==> config.mk <==
export PLATFORM = ihp-sg13g2
export DESIGN_NAME = clock_display_mux
export DESIGN_NICKNAME = d
export VERILOG_FILES = /design/src/rtl/clock_display_mux.sv
export SDC_FILE = /design/constraint.sdc
export NUM_CORES = 1
export LEC_CHECK = 0
export BUFFER_PORTS_ARGS = -buffer_cell sg13g2_buf_4
export CAP_MARGIN = 15
export CORE_AREA = 20 20 110 135
export DETAILED_ROUTE_END_ITERATION = 6
export DIE_AREA = 0 0 130 155
export HOLD_SLACK_MARGIN = 0.08
export PLACE_DENSITY = 0.62
export REMOVE_ABC_BUFFERS = 1
export SLEW_MARGIN = 20
export SYNTH_ARGS = -nofsm -noshare
export SYNTH_HDL_FRONTEND = slang
export SYNTH_SLANG_ARGS = --single-unit
==> constraint.sdc <==
create_clock -name clk -period 3.17 [get_ports clk]
set_input_delay 0.4755 -clock clk [delete_from_list [all_inputs] [get_ports clk]]
set_output_delay 0.4755 -clock clk [all_outputs]
set_load 0.05 [all_outputs]
==> src/rtl/clock_display_mux.sv <==
// clock_display_mux: six-digit multiplexed 7-seg driver; CLOCK_DISP_LZB_EN enables hour-tens blanking
module clock_display_mux #(
    parameter int SCAN_DIV = 1000
) (
    input  logic       clk,
    input  logic       rst,
    input  logic [5:0] sec,
    input  logic [5:0] min,
    input  logic [4:0] hour,
    input  logic       mode,
    output logic [5:0] an,
    output logic [6:0] seg,
    output logic       dp,
    output logic       frame
);
    localparam int PW = $clog2(SCAN_DIV);

    logic [PW-1:0] p;
    logic [2:0]    idx;
    logic [5:0]    sh_sec, sh_min;
    logic [4:0]    sh_hour;
    logic          sh_mode;
    logic          wrap, snap, bad_v, blank, dp_n;
    logic [5:0]    val, rem, an_n;
    logic [3:0]    tens, dig;
    logic [6:0]    seg_n;

    function automatic logic [6:0] seg7(input logic [3:0] d);
        case (d)
            4'd0:    seg7 = 7'b1000000;
            4'd1:    seg7 = 7'b1111001;
            4'd2:    seg7 = 7'b0100100;
            4'd3:    seg7 = 7'b0110000;
            4'd4:    seg7 = 7'b0011001;
            4'd5:    seg7 = 7'b0010010;
            4'd6:    seg7 = 7'b0000010;
            4'd7:    seg7 = 7'b1111000;
            4'd8:    seg7 = 7'b0000000;
            4'd9:    seg7 = 7'b0010000;
            default: seg7 = 7'b1111111;
        endcase
    endfunction

    assign wrap = p == PW'(SCAN_DIV - 1);
    assign snap = wrap && idx == 3'd5;

`ifdef CLOCK_DISP_LZB_EN
    assign blank = idx == 3'd5 && sh_hour < 5'd10;
`else
    assign blank = 1'b0;
`endif

    // prescaler, digit index and per-frame input snapshot
    always_ff @(posedge clk or negedge rst) begin
        if (!rst) begin
            p       <= '0;
            idx     <= '0;
            sh_sec  <= '0;
            sh_min  <= '0;
            sh_hour <= '0;
            sh_mode <= 1'b0;
            frame   <= 1'b0;
        end else begin
            p     <= wrap ? '0 : p + 1'b1;
            frame <= snap;
            if (wrap)
                idx <= idx == 3'd5 ? 3'd0 : idx + 3'd1;
            if (snap) begin
                sh_sec  <= sec;
                sh_min  <= min;
                sh_hour <= hour;
                sh_mode <= mode;
            end
        end
    end

    // select the current field and split it into BCD by repeated subtraction
    always_comb begin
        val   = idx < 3'd2 ? sh_sec : idx < 3'd4 ? sh_min : {1'b0, sh_hour};
        bad_v = idx < 3'd4 ? val > 6'd59 : val > 6'd23;
        rem   = val;
        tens  = 4'd0;
        for (int i = 0; i < 6; i++)
            if (rem >= 6'd10) begin
                rem  = rem - 6'd10;
                tens = tens + 4'd1;
            end
        dig   = idx[0] ? tens : rem[3:0];
        seg_n = blank ? 7'b1111111 : bad_v ? 7'b0111111 : seg7(dig);
        an_n  = idx < 3'd6 ? ~(6'd1 << idx) : 6'b111111;
        dp_n  = !(sh_mode && (idx == 3'd2 || idx == 3'd4));
    end

    // register display pins one cycle behind the scan state
    always_ff @(posedge clk or negedge rst) begin
        if (!rst) begin
            an  <= 6'b111111;
            seg <= 7'b1111111;
            dp  <= 1'b1;
        end else begin
            an  <= an_n;
            seg <= seg_n;
            dp  <= dp_n;
        end
    end
endmodule
==> results of run 1 <==
-- through the flow --
step                 util  power, mW  instance area (sq um)  hold slack (ns)
floorplan               -      0.775                   4220            0.256
global placement    0.493      0.796                   4850            0.269
detailed placement  0.493      0.796                   4850            0.272
CTS                 0.507       1.02                   4990            0.284
global route        0.507       1.05                   4990            0.294
finish              0.507       1.02                   4990            0.280
-- metal layers --
metal,GRT usage,vias to the layer above,part of all wire
Metal3,0.0789,50,0.42
Metal4,0,0,0.040
Metal2,0.143,809,0.54
Metal5,0,-,0
Metal1,-,980,-
-- cell families after synthesis --
logic type             count (synthesis)  share of synthesized area
AND/OR/NAND/NOR                       89                      0.182
XOR/XNOR                              11                     0.0366
flip-flops                            46                      0.517
multiplexers                          26                      0.109
AO/OA/AOI/OAI                         39                     0.0952
buffers and inverters                 35                     0.0607
-- worst max-delay path, cell delays in order (launching register included) --
cell and delay (ns):
sg13g2_dfrbpq_1 0.23, sg13g2_inv_2 0.07, sg13g2_buf_1 0.15, sg13g2_mux2_1 0.25, sg13g2_buf_1 0.16, sg13g2_nand3b_1 0.13
sg13g2_o21ai_1 0.07, sg13g2_a221oi_1 0.10, sg13g2_o21ai_1 0.32, sg13g2_xor2_1 0.22, sg13g2_a221oi_1 0.09
-- flip-flops by register name (all words and copies together), names as in the netlist --
register / cells
p: 10
sh_min: 6
sh_hour: 5
an: 6
sh_sec: 6
dp: 1
sh_mode: 1
idx: 3
seg: 7
frame: 1
-- worst paths after layout --
kind                       depth (start not counted)         to  startpoint
hold reg to reg                                    1       p[2]        p[2]
min in group asynchronous                          1  sh_min[2]         rst
setup reg to reg                                  10     seg[3]      idx[2]
max in group asynchronous                          4       p[0]         rst
setup / recovery                                  10     seg[3]      idx[2]
hold / removal                                     1       p[2]        p[2]
-- final cells by class --
| cell class | instances | area [sq um] | share of cell area |
|---|---|---|---|
| inverters | 23 | 127 | 0.0255 |
| repair buffers | 52 | 624 | 0.125 |
| clock buffers | 9 | 131 | 0.0262 |
| flip-flops and latches | 46 | 2250 | 0.452 |
| multi-input cells | 165 | 1840 | 0.369 |
| clock inverters | 2 | 10.9 | 0.00218 |
-- power breakdown --
| group | internal [mW] | switching (mW) |
|---|---|---|
| sequential | 0.764 | 0 |
| clock | 0.106 | 0.124 |
| combinational | 0.0121 | 0.00920 |
| total | 0.883 | 0.133 |
-- cell usage in the layout (no fill, tap or decap), types with 2 or more instances in the layout --
| cell type | instances |
|---|---|
| sg13g2_a21o_1 | 5 |
| sg13g2_a21oi_1 | 14 |
| sg13g2_a221oi_1 | 7 |
| sg13g2_a22oi_1 | 3 |
| sg13g2_and2_1 | 7 |
| sg13g2_and3_1 | 2 |
| sg13g2_and4_1 | 3 |
| sg13g2_buf_1 | 18 |
| sg13g2_buf_4 | 43 |
| sg13g2_dfrbpq_1 | 46 |
| sg13g2_inv_1 | 24 |
| sg13g2_mux2_1 | 25 |
| sg13g2_nand2_1 | 17 |
| sg13g2_nand2b_1 | 8 |
| sg13g2_nand3_1 | 9 |
| sg13g2_nand3b_1 | 5 |
| sg13g2_nand4_1 | 4 |
| sg13g2_nor2_1 | 22 |
| sg13g2_nor2b_1 | 3 |
| sg13g2_nor3_1 | 6 |
| sg13g2_o21ai_1 | 10 |
| sg13g2_xnor2_1 | 6 |
| sg13g2_xor2_1 | 5 |
==> results.md, run 1 <==
Synth:
- The gate count after technology mapping is 246.
- The top cell type's share of synthesized area is 0.517.
- The number of warnings reported in the yosys synthesis log is 1.
- Ranked by instance count, the synthesized netlist is headed by sg13g2_dfrbpq_1, sg13g2_mux2_1, sg13g2_inv_1, sg13g2_nor2_1, sg13g2_nand2_1.
- The most repeated cell in the gate-level netlist after synthesis is sg13g2_dfrbpq_1.
- Synthesis instantiated 30 different standard cells from the library.
- The post-synthesis area per instance is 17.7 sq um.
- Yosys attributes the largest share of cell area to sg13g2_dfrbpq_1, sg13g2_mux2_1, sg13g2_nor2_1.
- Among all flip-flop cells after synthesis, the most frequent one is sg13g2_dfrbpq_1.
- The part of the Yosys area used for sequential elements is 0.517.
- sg13g2_dfrbpq_1 takes more of the synthesized area than any other cell.
- The post-synthesis register bit count is between 40 and 50.
- The summed instance area of the synthesized netlist is 4360 sq um.

Final layout:
- Fill cells in the final layout number 578.
- In the final layout, the share of cells above drive strength 1 is 0.155.
- The post-synthesis to final-layout area growth is 14.4%.
- The net count of the finished layout is 317.
- The post-layout instance count excluding filler cells is 297.
- The repair_antennas step left the layout with diodes totalling 0.

Power:
- Across the VDD grid, the largest voltage drop is roughly 1400 uV.
- The analysis attributes to cell leakage a power of 324 nW.
- For this design the ratio of total power to cell area is between 200 and 250 nW/um^2.

STA:
- The final critical-path share of the clock period is 0.607.
- The total negative slack is 0 ns.
- The number of endpoints with negative hold slack in the final report is 0.
- The maximum clock frequency is 520 MHz.
- The setup slack of the critical path after layout is 1.25 ns.
- The clock skew is 0.00744 ns.
- The number of pins with negative max-slew slack in the final report is 0.
- In this run the tightest slew margin relative to its limit is 0.859.
- The total setup violations reported at the end of the flow is 0.
- Setup repair after global routing left no endpoint under its margin.
- The max-fanout violation count is 0.
- The routed design could run at a clock period as short as 1.92 ns.
- For the pin with the worst max-slew slack, the measured transition is 0.354 ns.

Drt:
- Once detail routing completed, the nets flagged for antenna violations numbered 0.
- The total length of routed Metal4 wires is 288 um.
- After the first detailed-routing iteration, the DRC count stood at 87.
- The first detailed-routing pass ran for 4 iterations.
- After detailed routing, the average wire length per cell comes to around 24 um.
- The routed design has roughly 7000 um of wire.
- The detailed router put a total of 3870 um of wire on Metal2.
- The DRC violation count after routing is 0.
- The detailed-routed wire length on Metal3 is 3030 um.
- The total via count in the routed design is 1,839.
- The via density per instance is 6.19.

Placed design:
- During placement, the flow inserted port buffers numbering 34.
- The minimum setup slack after placement is about 1.3 ns.
- The routability-driven placement congestion ratio is 0.505.
- The detailed placement HPWL is 5540 um.
- The instance count after placement with tap cells included is 286.

Floorplanning:
- The floorplan die area is 20,200 sq um.
- The initial cell density of the core is 0.443.
- The width of the die is 130 um.
- The number of rows created at floorplan is 29.
- 35 I/O pins were placed.
- The die span in y is ~160 um.
- The flow inserted 0 tap cells.
- The floorplan step defined a core boundary enclosing 9840 sq um.

Clock network:
- The tree is rooted in a sg13g2_buf_4.
- Counting every sink on the clock net gives 46.
- The buffers inserted during post-CTS setup optimization is 0.
- TritonCTS built the clock tree.
- The clock tree buffer depth is 2.
- Buffers inserted during clock tree synthesis total 9.
- The number of resized instances in the post-cts repair step is 0.
- The clock latency reported for the late side of the worst-skew pair is 0.23 ns.
- The register clock-pin slew on the reported worst setup and hold paths is approximately 0.050 ns.
- The CTS H-tree depth is 3.
- The hold-fix buffer count after cts is 0.

Global routing:
- The via count of the first global-routing pass was 1,866.
- Across every metal layer, demand over resource in global routing totals 0.0531.
- Entering global routing, the biggest net connects 9 pins.
- The initial antenna violation count is 0.
- The first-pass GRT wire length is 11,800 um.
- The remaining global-route overflow is 0.

Job:
- The max-cap violation count is 0.

Status:
- The run finished with clean final reports.

Critical path:
- For the worst setup path, the data arrival time is 2.01 ns.
- In this run the worst path has a maximum fanout of 8.
- Data on the critical path is required at its endpoint by ~3.3 ns.
- The critical path in this run is classified as flop to flop.
- The endpoint kind of the worst setup timing path is a flop.
- STA classifies the critical path startpoint as a flop.
- For flop-to-flop paths, the worst setup slack is 1.25 ns.

Hold path:
- The tightest min-delay check is of the flop to flop type.
(Power assumes the default switching activity.)
==> run 2, diff against run 1 <==
- clock period: 3.17 -> 1.8 ns (I/O delays scaled with it)
==> run 2 against run 1 <==
  * Sequential share of layout area is 0.60 points lower
  * Wire length fell by 2.4%
  * Sequential power rose by 77%
  * Utilization up 0.68 points
  * Flip-flop and latch count is the same
  * Clock power is 72% higher
  * Critical endpoint is now seg[5]
  * Highest routed layer unchanged
==> results.md, run 2 (synthesized netlist as in run 1, its figures left out) <==
Critical path:
- The number of cell instances on the worst register-to-register path is 9.
- STA puts the critical path data required time at 1.90 ns.
- Following the worst setup path forward leads to its endpoint at seg[5].
- The cell with the biggest individual delay on the critical path is sg13g2_dfrbpq_1.
- STA classifies the critical path startpoint as a flop.
- The critical path is of the flop to flop type.
- The critical-path maximum fanout is 7.
- Data on the critical path arrives at its endpoint at 1.80 ns.
- The signal on the critical path passes through mux2_1 -> mux2_1 -> buf_1 -> nand2b_1 -> a221oi_1 -> o21ai_1 -> buf_1 -> o21ai_1 -> a21oi_1.
- The delay of the slowest critical-path stage is ~0.25 ns.
- The endpoint identified for the worst register-to-register timing path is seg[5].
- The start of the worst register-to-register path is idx[1].
- The critical path starts at idx[1].
- The endpoint kind of the worst setup timing path is a flop.
- The worst register-to-register path has a setup slack of just over 0.1 ns.

STA:
- After layout, the worst setup slack is 0.102 ns.
- Based on the critical path, the design can be clocked at up to 589 MHz.
- Setup violations remaining at the end of the flow were counted as 0.
- The relative slew slack is 0.882.
- At the pin with the least slew margin, the transition time is 0.297 ns.
- The clock period could shrink to 1.70 ns.
- The number of pins with negative max-slew slack in the final report came to 0.
- Adding up every negative setup slack in the final design gives 0 ns.
- The number of endpoints with negative hold slack in the final report was 0.
- The clock skew is 0.00860 ns.
- In the finished design, the share of the clock period the worst path needs comes to 0.944.
- The max-fanout violation count is 0.
- Setup repair after global routing left no endpoint under its margin.

Global routing:
- The initial antenna violation count came to 0.
- The total overflow left after global routing is 0.
- The first-pass GRT wire length is 11,500 um.
- Entering global routing, the biggest net connects 9 pins.
- The via count of the first global-routing pass is between 1,500 and 2,000.
- In the global route stage, overall resource usage came out at 0.0518.

Clock network:
- The register clock-pin slew on the reported worst setup and hold paths is 0.05 ns.
- The clock latency reported for the late side of the worst-skew pair is between 0.2 and 0.25 ns.
- CTS built an H-tree with a depth of 3.
- The master cell of the clock root buffer is sg13g2_buf_4.
- Clock tree synthesis inserted a total of 9 buffers.
- The CTS tree is built.
- After clock tree synthesis, the flow added hold-fix buffers numbering 0.
- The clock net sink count is 46.
- In this run the deepest clock path goes through 2 buffers.

Placed design:
- Buffers placed on the I/O ports in this run total 34.
- Routability-driven placement finished with a final weighted congestion of 0.508.
- The minimum setup slack after placement is 0.0999 ns.
- The detailed placement HPWL is 5460 um.
- After detailed placement, the total cell area comes to just under 5000 sq um.

Final layout:
- Leaving out fill and tap cells, the most frequent cells in the layout are sg13g2_dfrbpq_1, sg13g2_buf_4, sg13g2_inv_1, sg13g2_mux2_1, sg13g2_nor2_1.
- The largest registers in the layout are p x10, seg x7.
- Of the cells placed in the final design, the portion with a size suffix greater than 1 is 0.172.
- The register with the most flip-flops in the layout has 10 of them.
- The final net count is 323.
- With fillers left out, the area of the finished cells amounts to 5060 sq um.
- The filler cells instantiated in the layout total 563.
- The count of inserted antenna diode cells is 0.
- The post-synthesis to final-layout area growth is 15.9%.
- Leaving out fill and tap cells, the most frequent cell in the layout is sg13g2_dfrbpq_1.
- More flip-flops sit in one register than any other, and that register is p.

Status:
- The run finished with clean final reports.

Job:
- Across the run, the number of max-cap violations was 0.

Hold path:
- The worst hold path class is input pin to flop.
- In this run the most critical hold path is launched from hour[1].
- Counting instances, the worst hold path has a depth of 2.

Power:
- The combinational share of power is 0.021.
- After layout, the design draws a total of 1.78 mW.
- Of the total power, registers draw 0.757.
- The switching share of total power is 0.126.
- The leakage power of the design is 323 nW.
- The power per cell area is 352 nW/um^2.
- The worst IR drop on VDD is 2760 uV.
- The switching power is approximately 0.22 mW.
- The share of total power dissipated in the clock network is 0.222.
- The internal portion of the total power is between 1.5 and 2 mW.

Drt:
- The top routing layer in use is Metal4.
- The remaining antenna violation count is 0.
- After detailed routing, the number of remaining DRC violations is 0.
- The first TritonRoute pass finished after 4 iterations.
- The final route contains approximately 1,800 vias.
- The post-detailed-routing wire length is 7010 um.
- After detailed routing, the Metal3 layer carries between 3000 and 4000 um of wire.
- The via density per instance is between 6 and 7.
- The detailed-routing wirelength on Metal2 is 3710 um.
- The detailed router finished its first iteration with 117 violations.
- The routed length per instance is 23.1 um.
- After detailed routing, the Metal4 layer carries 179 um of wire.

Floorplanning:
- The floorplan die area is around 20,000 sq um.
- Pin placement for this block handled 35 I/O pins.
- Measured along the y axis, the die boundary spans 155 um.
- The initialized floorplan defines 29 standard-cell rows.
- The area of the core is 9840 sq um.
- The number of tapcells is 0.
- From left edge to right edge, the die measures ~130 um.
- The initial cell density of the core is 0.443.
-- run 2: cell count changes in the layout (fill, tap and decap cells not counted) --
cell | before | now
sg13g2_buf_4 | 43 | 44
sg13g2_a21oi_2 | 0 | 2
sg13g2_mux2_1 | 25 | 24
sg13g2_mux2_2 | 1 | 2
sg13g2_a21oi_1 | 14 | 12
sg13g2_buf_2 | 0 | 2
sg13g2_buf_1 | 18 | 21
-- run 2: per-stage QoR --
step                       util  cells  hold WS [ns]
after floorplan               -    234         0.256
after detailed placement  0.498    291         0.271
final                     0.514    303         0.222
after global placement    0.498    291         0.267
after CTS                 0.512    302         0.207
after global routing      0.514    303         0.186
-- run 2: metal layers --
| metal | up-vias | GRT usage |
|---|---|---|
| Metal5 | - | 0 |
| Metal4 | 0 | 0.000952 |
| Metal3 | 40 | 0.0761 |
| Metal2 | 811 | 0.140 |
| Metal1 | 987 | - |
-- run 2: worst min path at each step --
stage                 endpoint
floorplan                   dp
global placement          p[1]
detailed placement          dp
CTS                 sh_hour[1]
global route        sh_hour[3]
finish              sh_hour[1]
-- run 2: power groups by stage --
stage	clock (mW)	sequential, mW	combinational, mW
final	0.395	1.35	0.0375
after global routing	0.452	1.34	0.0408
after CTS	0.411	1.35	0.0381
after detailed placement	0	1.36	0.0381
after global placement	0	1.36	0.0377
after floorplan	0	1.36	0.0000230
-- run 2: timing repair --
| action | in CTS | in global routing |
|---|---|---|
| resized for setup | 0 | 3 |
| setup buffers | 0 | 1 |
| hold endpoints to repair | 0 | 0 |
| endpoints found under the setup margin | 0 | 5 |
-- run 2: layout make-up --
| cell class | count | area, sq um | area share |
|---|---|---|---|
| Clock inverter | 2 | 10.9 | 0.00215 |
| Timing Repair Buffer | 58 | 679 | 0.134 |
| Multi-Input combinational cell | 165 | 1860 | 0.367 |
| Clock buffer | 9 | 131 | 0.0258 |
| Inverter | 23 | 127 | 0.0251 |
| Sequential cell | 46 | 2250 | 0.446 |
-- run 2: worst max-delay path, delay by kind of cell (launching register included) --
family	cells	cell delay, ns
compound gates	4	0.53
buf+inv	2	0.25
simple gates	1	0.09
flops	1	0.25
mux	2	0.44
==> run 3, diff against run 2 <==
- ABC_AREA: unset -> 1
- CORE_AREA: 20 20 110 135 -> 20 20 111 137
- DIE_AREA: 0 0 130 155 -> 0 0 131 157
- PLACE_DENSITY: 0.62 -> 0.63
==> run 3 against run 2 <==
  * The flow now finishes with violations (setup timing)
  * Utilization rose by 5.4 points
  * Global-route usage rose by 0.13 points
  * Maximum frequency fell by 31%
  * Total power rose by 29%
  * Sequential share of layout area fell by 5.9 points
  * Clock-buffer cell count did not move
  * Flip-flop and latch count did not move
  * First-iteration DRC count fell by 35%
  * Non-clock buffer count rose by 67
  * Die area rose by 2.1%
  * Final cell count rose by 43%
  * Setup slack got worse by 0.77 ns
  * Largest power group unchanged
==> results.md, run 3 <==
Drt:
- The total via count in the routed design is 2,174.
- The via density per instance is 5.02.
- The DRC violation count after routing is 0.
- For this run, the detailed router's first-pass iteration total came to 4.
- The detail route stage leaves a number of antenna-violating nets equal to 0.
- The routed length per instance is 17.3 um.
- After the first detailed-routing iteration, the DRC count stood at 76.
- The final layout contains routed wiring with a total length of 7480 um.

Clock network:
- The clock latency reported for the late side of the worst-skew pair is 0.23 ns.
- No sink is reached through more buffers than the 2 on the longest clock path.
- The master cell of the clock root buffer is sg13g2_buf_4.
- For this design, the CTS-stage hold fixing added 0 buffers.
- The CTS tree is built.
- Clock tree synthesis found a total of 46 sinks.
- The register clock-pin slew on the reported worst setup and hold paths is 0.05 ns.
- The H-tree was split into 3 levels.
- Buffers inserted during clock tree synthesis total 9.

Critical path:
- The data arrival time of the critical path is ~2.6 ns.
- In this run the critical register-to-register path is captured at seg[3].
- By instance count, the cell type seen most on the critical path is sg13g2_nand2_2.
- The endpoint kind of the worst setup timing path is a flop.
- The type of the worst setup path is flop to flop.
- For flop-to-flop paths, the worst setup slack is -0.67 ns.
- Walking the worst path, the cells encountered are nor2_2 -> inv_4 -> o21ai_1 -> nand2_2 -> nand3_1 -> nand3_1 -> nand2_2 -> nand2_2 -> xnor2_1 -> nor3_2 -> nand2b_1 -> nand2_2 -> xor2_1 -> a21oi_2 -> a21oi_2 -> xor2_1 -> nand2_1 -> nand2_2 -> nand3_1 -> nand2_1 -> nand3_1 -> nand2_1 -> nor2b_1.
- Counting cells, the worst reg-to-reg path comes to 23.
- Of all nets on the critical path, the largest fanout is 7.
- STA puts the critical path data required time at 1.92 ns.
- The startpoint type of the worst setup path is a flop.
- The cell with the biggest individual delay on the critical path is sg13g2_dfrbpq_2.
- The delay of the slowest critical-path stage is approximately 0.23 ns.
- The startpoint identified for the worst register-to-register timing path is idx[2].

Floorplanning:
- The area of the core is 10,300 sq um.
- From left edge to right edge, the die measures 131 um.
- The initial cell density of the core is 0.440.
- 35 I/O pins were placed.
- The number of tapcells is 0.
- The floorplan die area is just over 20,000 sq um.
- The initialized floorplan defines 30 standard-cell rows.
- The die is 157 um tall.

STA:
- The number of endpoints with negative hold slack in the final report is 0.
- The total setup violations reported at the end of the flow is 7.
- The number of pins with negative max-slew slack in the final report came to 0.
- The max-fanout violation count is 0.
- Dividing the final minimum period by the clock period gives 1.37.
- Derived from the worst setup path, the maximum achievable clock frequency is 405 MHz.
- The final critical path time including I/O delays and setup is around 2.5 ns.
- Setup slack on the critical path of the routed design comes to -0.669 ns.
- Setup repair after global routing could not meet its margin everywhere.
- In this run the tightest slew margin relative to its limit is 0.919.
- Clock skew on the completed layout was measured at 0.00638 ns.
- For the pin with the worst max-slew slack, the measured transition is 0.203 ns.

Final layout:
- The fraction of final layout cells sized beyond drive strength 1 is 0.203.
- The library cell used most frequently in the layout, excluding fill and tap cells, is sg13g2_buf_1.
- Counting flops per register, the top entry is p.
- The register with the most flip-flops in the layout has 10 of them.
- The end-of-flow core utilization is 0.568.
- The count of inserted antenna diode cells is 0.
- Once layout is done, the placed cells without fillers occupy 5840 sq um.
- The count of cells in the finished layout, fillers not included, comes to 433.
- The final net count is ~450.
- Counting the fill cells in the layout gives 587.
- Leaving out fill and tap cells, the most frequent cells in the layout are sg13g2_buf_1, sg13g2_inv_1, sg13g2_nand2_1, sg13g2_dfrbpq_1, sg13g2_buf_4.
- The post-synthesis to final-layout area growth is 28.9%.
- In the final layout, the registers with the most flip-flops are p x10, seg x7.

Global routing:
- The global routing stage identified its most utilized layer as Metal2.
- The total routing usage reported by global routing is 0.0531.
- The first global-routing pass estimated 12,200 um of wire.
- The via count of the first global-routing pass is approximately 2,200.
- The global-route Metal2 utilization is 0.142.
- In the global route stage, Metal3 resource usage came out at 0.0797.
- The Metal4 capacity usage during global routing is 0.
- The pin count of the biggest net entering global routing is 9.
- The initial antenna violation count is 0.
- The remaining global-route overflow is 0.

Synth:
- sg13g2_nand2_1 is the most common cell in the netlist.
- For this run, the number of Yosys warnings is 1.
- The post-synthesis register bit count is 46.
- In this run, distinct cell masters in the synthesized netlist total 28.
- The top cell type's share of synthesized area is 0.497.
- The share of the Yosys chip area taken by registers is 0.497.
- The most used flip-flop cell after synthesis is sg13g2_dfrbpq_1.
- The post-synthesis area per instance is roughly 15 sq um.
- By area the synthesized netlist is led by sg13g2_dfrbpq_1, sg13g2_nand2_1, sg13g2_mux2_1.
- The gate count after technology mapping is 302.
- Summed over all instances, the cell type with the most area after synthesis is sg13g2_dfrbpq_1.
- Sorting the synthesized cells by how often they occur yields sg13g2_nand2_1, sg13g2_inv_1, sg13g2_dfrbpq_1.
- After synthesis the cells add up to between 4000 and 5000 sq um.

Job:
- Max-cap violations in this run came to 0.

Hold path:
- For hold timing, the worst endpoint is sh_sec[3].
- The worst hold path class is input pin to flop.
- Along the worst hold path, the cell count comes to 3.
- In this run the most critical hold path is launched from sec[3].

Placed design:
- The count of buffers inserted at the top-level ports is 34.
- Detailed placement finished with a half-perimeter wire length of between 5000 and 6000 um.
- The area after detailed placement is 5540 sq um.
- The routability-driven placement congestion ratio is approximately 0.50.
- In this run, placement finished with an instance count of 413.

Power:
- In this run the power density over the cells is approximately 390 nW/um^2.
- The worst IR drop on VDD is 3970 uV.
- Total power for the finished layout comes to approximately 2.3 mW.
- The leakage power of the design is 310 nW.

Status:
- The checks that failed: setup timing.
- The flow ran to the end, but the final reports show violations.
## run 3: power by group
| group | internal, mW | total (mW) | switching [mW] |
|---|---|---|---|
| clock | 0.187 | 0.397 | 0.210 |
| combinational | 0.200 | 0.466 | 0.265 |
| sequential | 1.42 | 1.43 | 0.0114 |
| total | 1.81 | 2.30 | 0.486 |
## run 3: what timing repair did
item | CTS | global route
resized for setup | 12 | 12
pin swaps | 14 | 14
endpoints found under the setup margin | 7 | 7
gates cloned | 0 | 0
setup buffers | 7 | 3
## run 3: routing by layer
layer	vias to the layer above	routed length, um
Metal5	-	0
Metal1	1244	-
Metal3	26	3140
Metal4	0	109
Metal2	904	4220
## run 3: kinds of logic (layout without fill, tap and decap cells)
| group | Yosys count | in the layout | synth area share |
|---|---|---|---|
| AOI/OAI and AO/OA | 27 | 27 | 0.0585 |
| xor gates and xnor gates | 10 | 10 | 0.0320 |
| buffers and inverters | 58 | 189 | 0.0829 |
| DFF | 46 | 46 | 0.497 |
| muxes | 16 | 16 | 0.0641 |
| and+or+nand+nor | 145 | 145 | 0.265 |
## run 3: layout make-up
class	count	area, sq um	share of cell area
clock buffers	9	131	0.0224
clock inverters	2	10.9	0.00186
inverters	53	301	0.0516
multi-input cells	198	1980	0.339
flip-flops and latches	46	2260	0.387
repair buffers	125	1160	0.199
## run 3: critical path: cells and delay by family, from the launching register on
family	cells	cell delay (ns)
AOI/OAI and AO/OA	3	0.33
xor gates and xnor gates	3	0.41
buffers and inverters	1	0.05
DFF	1	0.23
and+or+nand+nor	16	1.33
## run 3: how the worst max path moves through the flow
stage | start | end | cells after the start
after floorplan | idx[2] | seg[3] | 25
after global placement | idx[2] | seg[5] | 26
after detailed placement | idx[2] | seg[3] | 25
after CTS | idx[2] | seg[5] | 22
after global routing | idx[2] | seg[5] | 24
final | idx[2] | seg[3] | 23
## run 3: stage by stage
stage	setup WS (ns)	TNS, ns	hold WS [ns]
2_1_floorplan	-0.641	-4.13	0.248
3_3_place_gp	-0.630	-4.18	0.258
3_5_place_dp	-0.664	-4.51	0.263
4_1_cts	-0.591	-4.00	0.197
5_1_grt	-0.925	-6.30	0.199
6_report	-0.669	-4.51	0.206
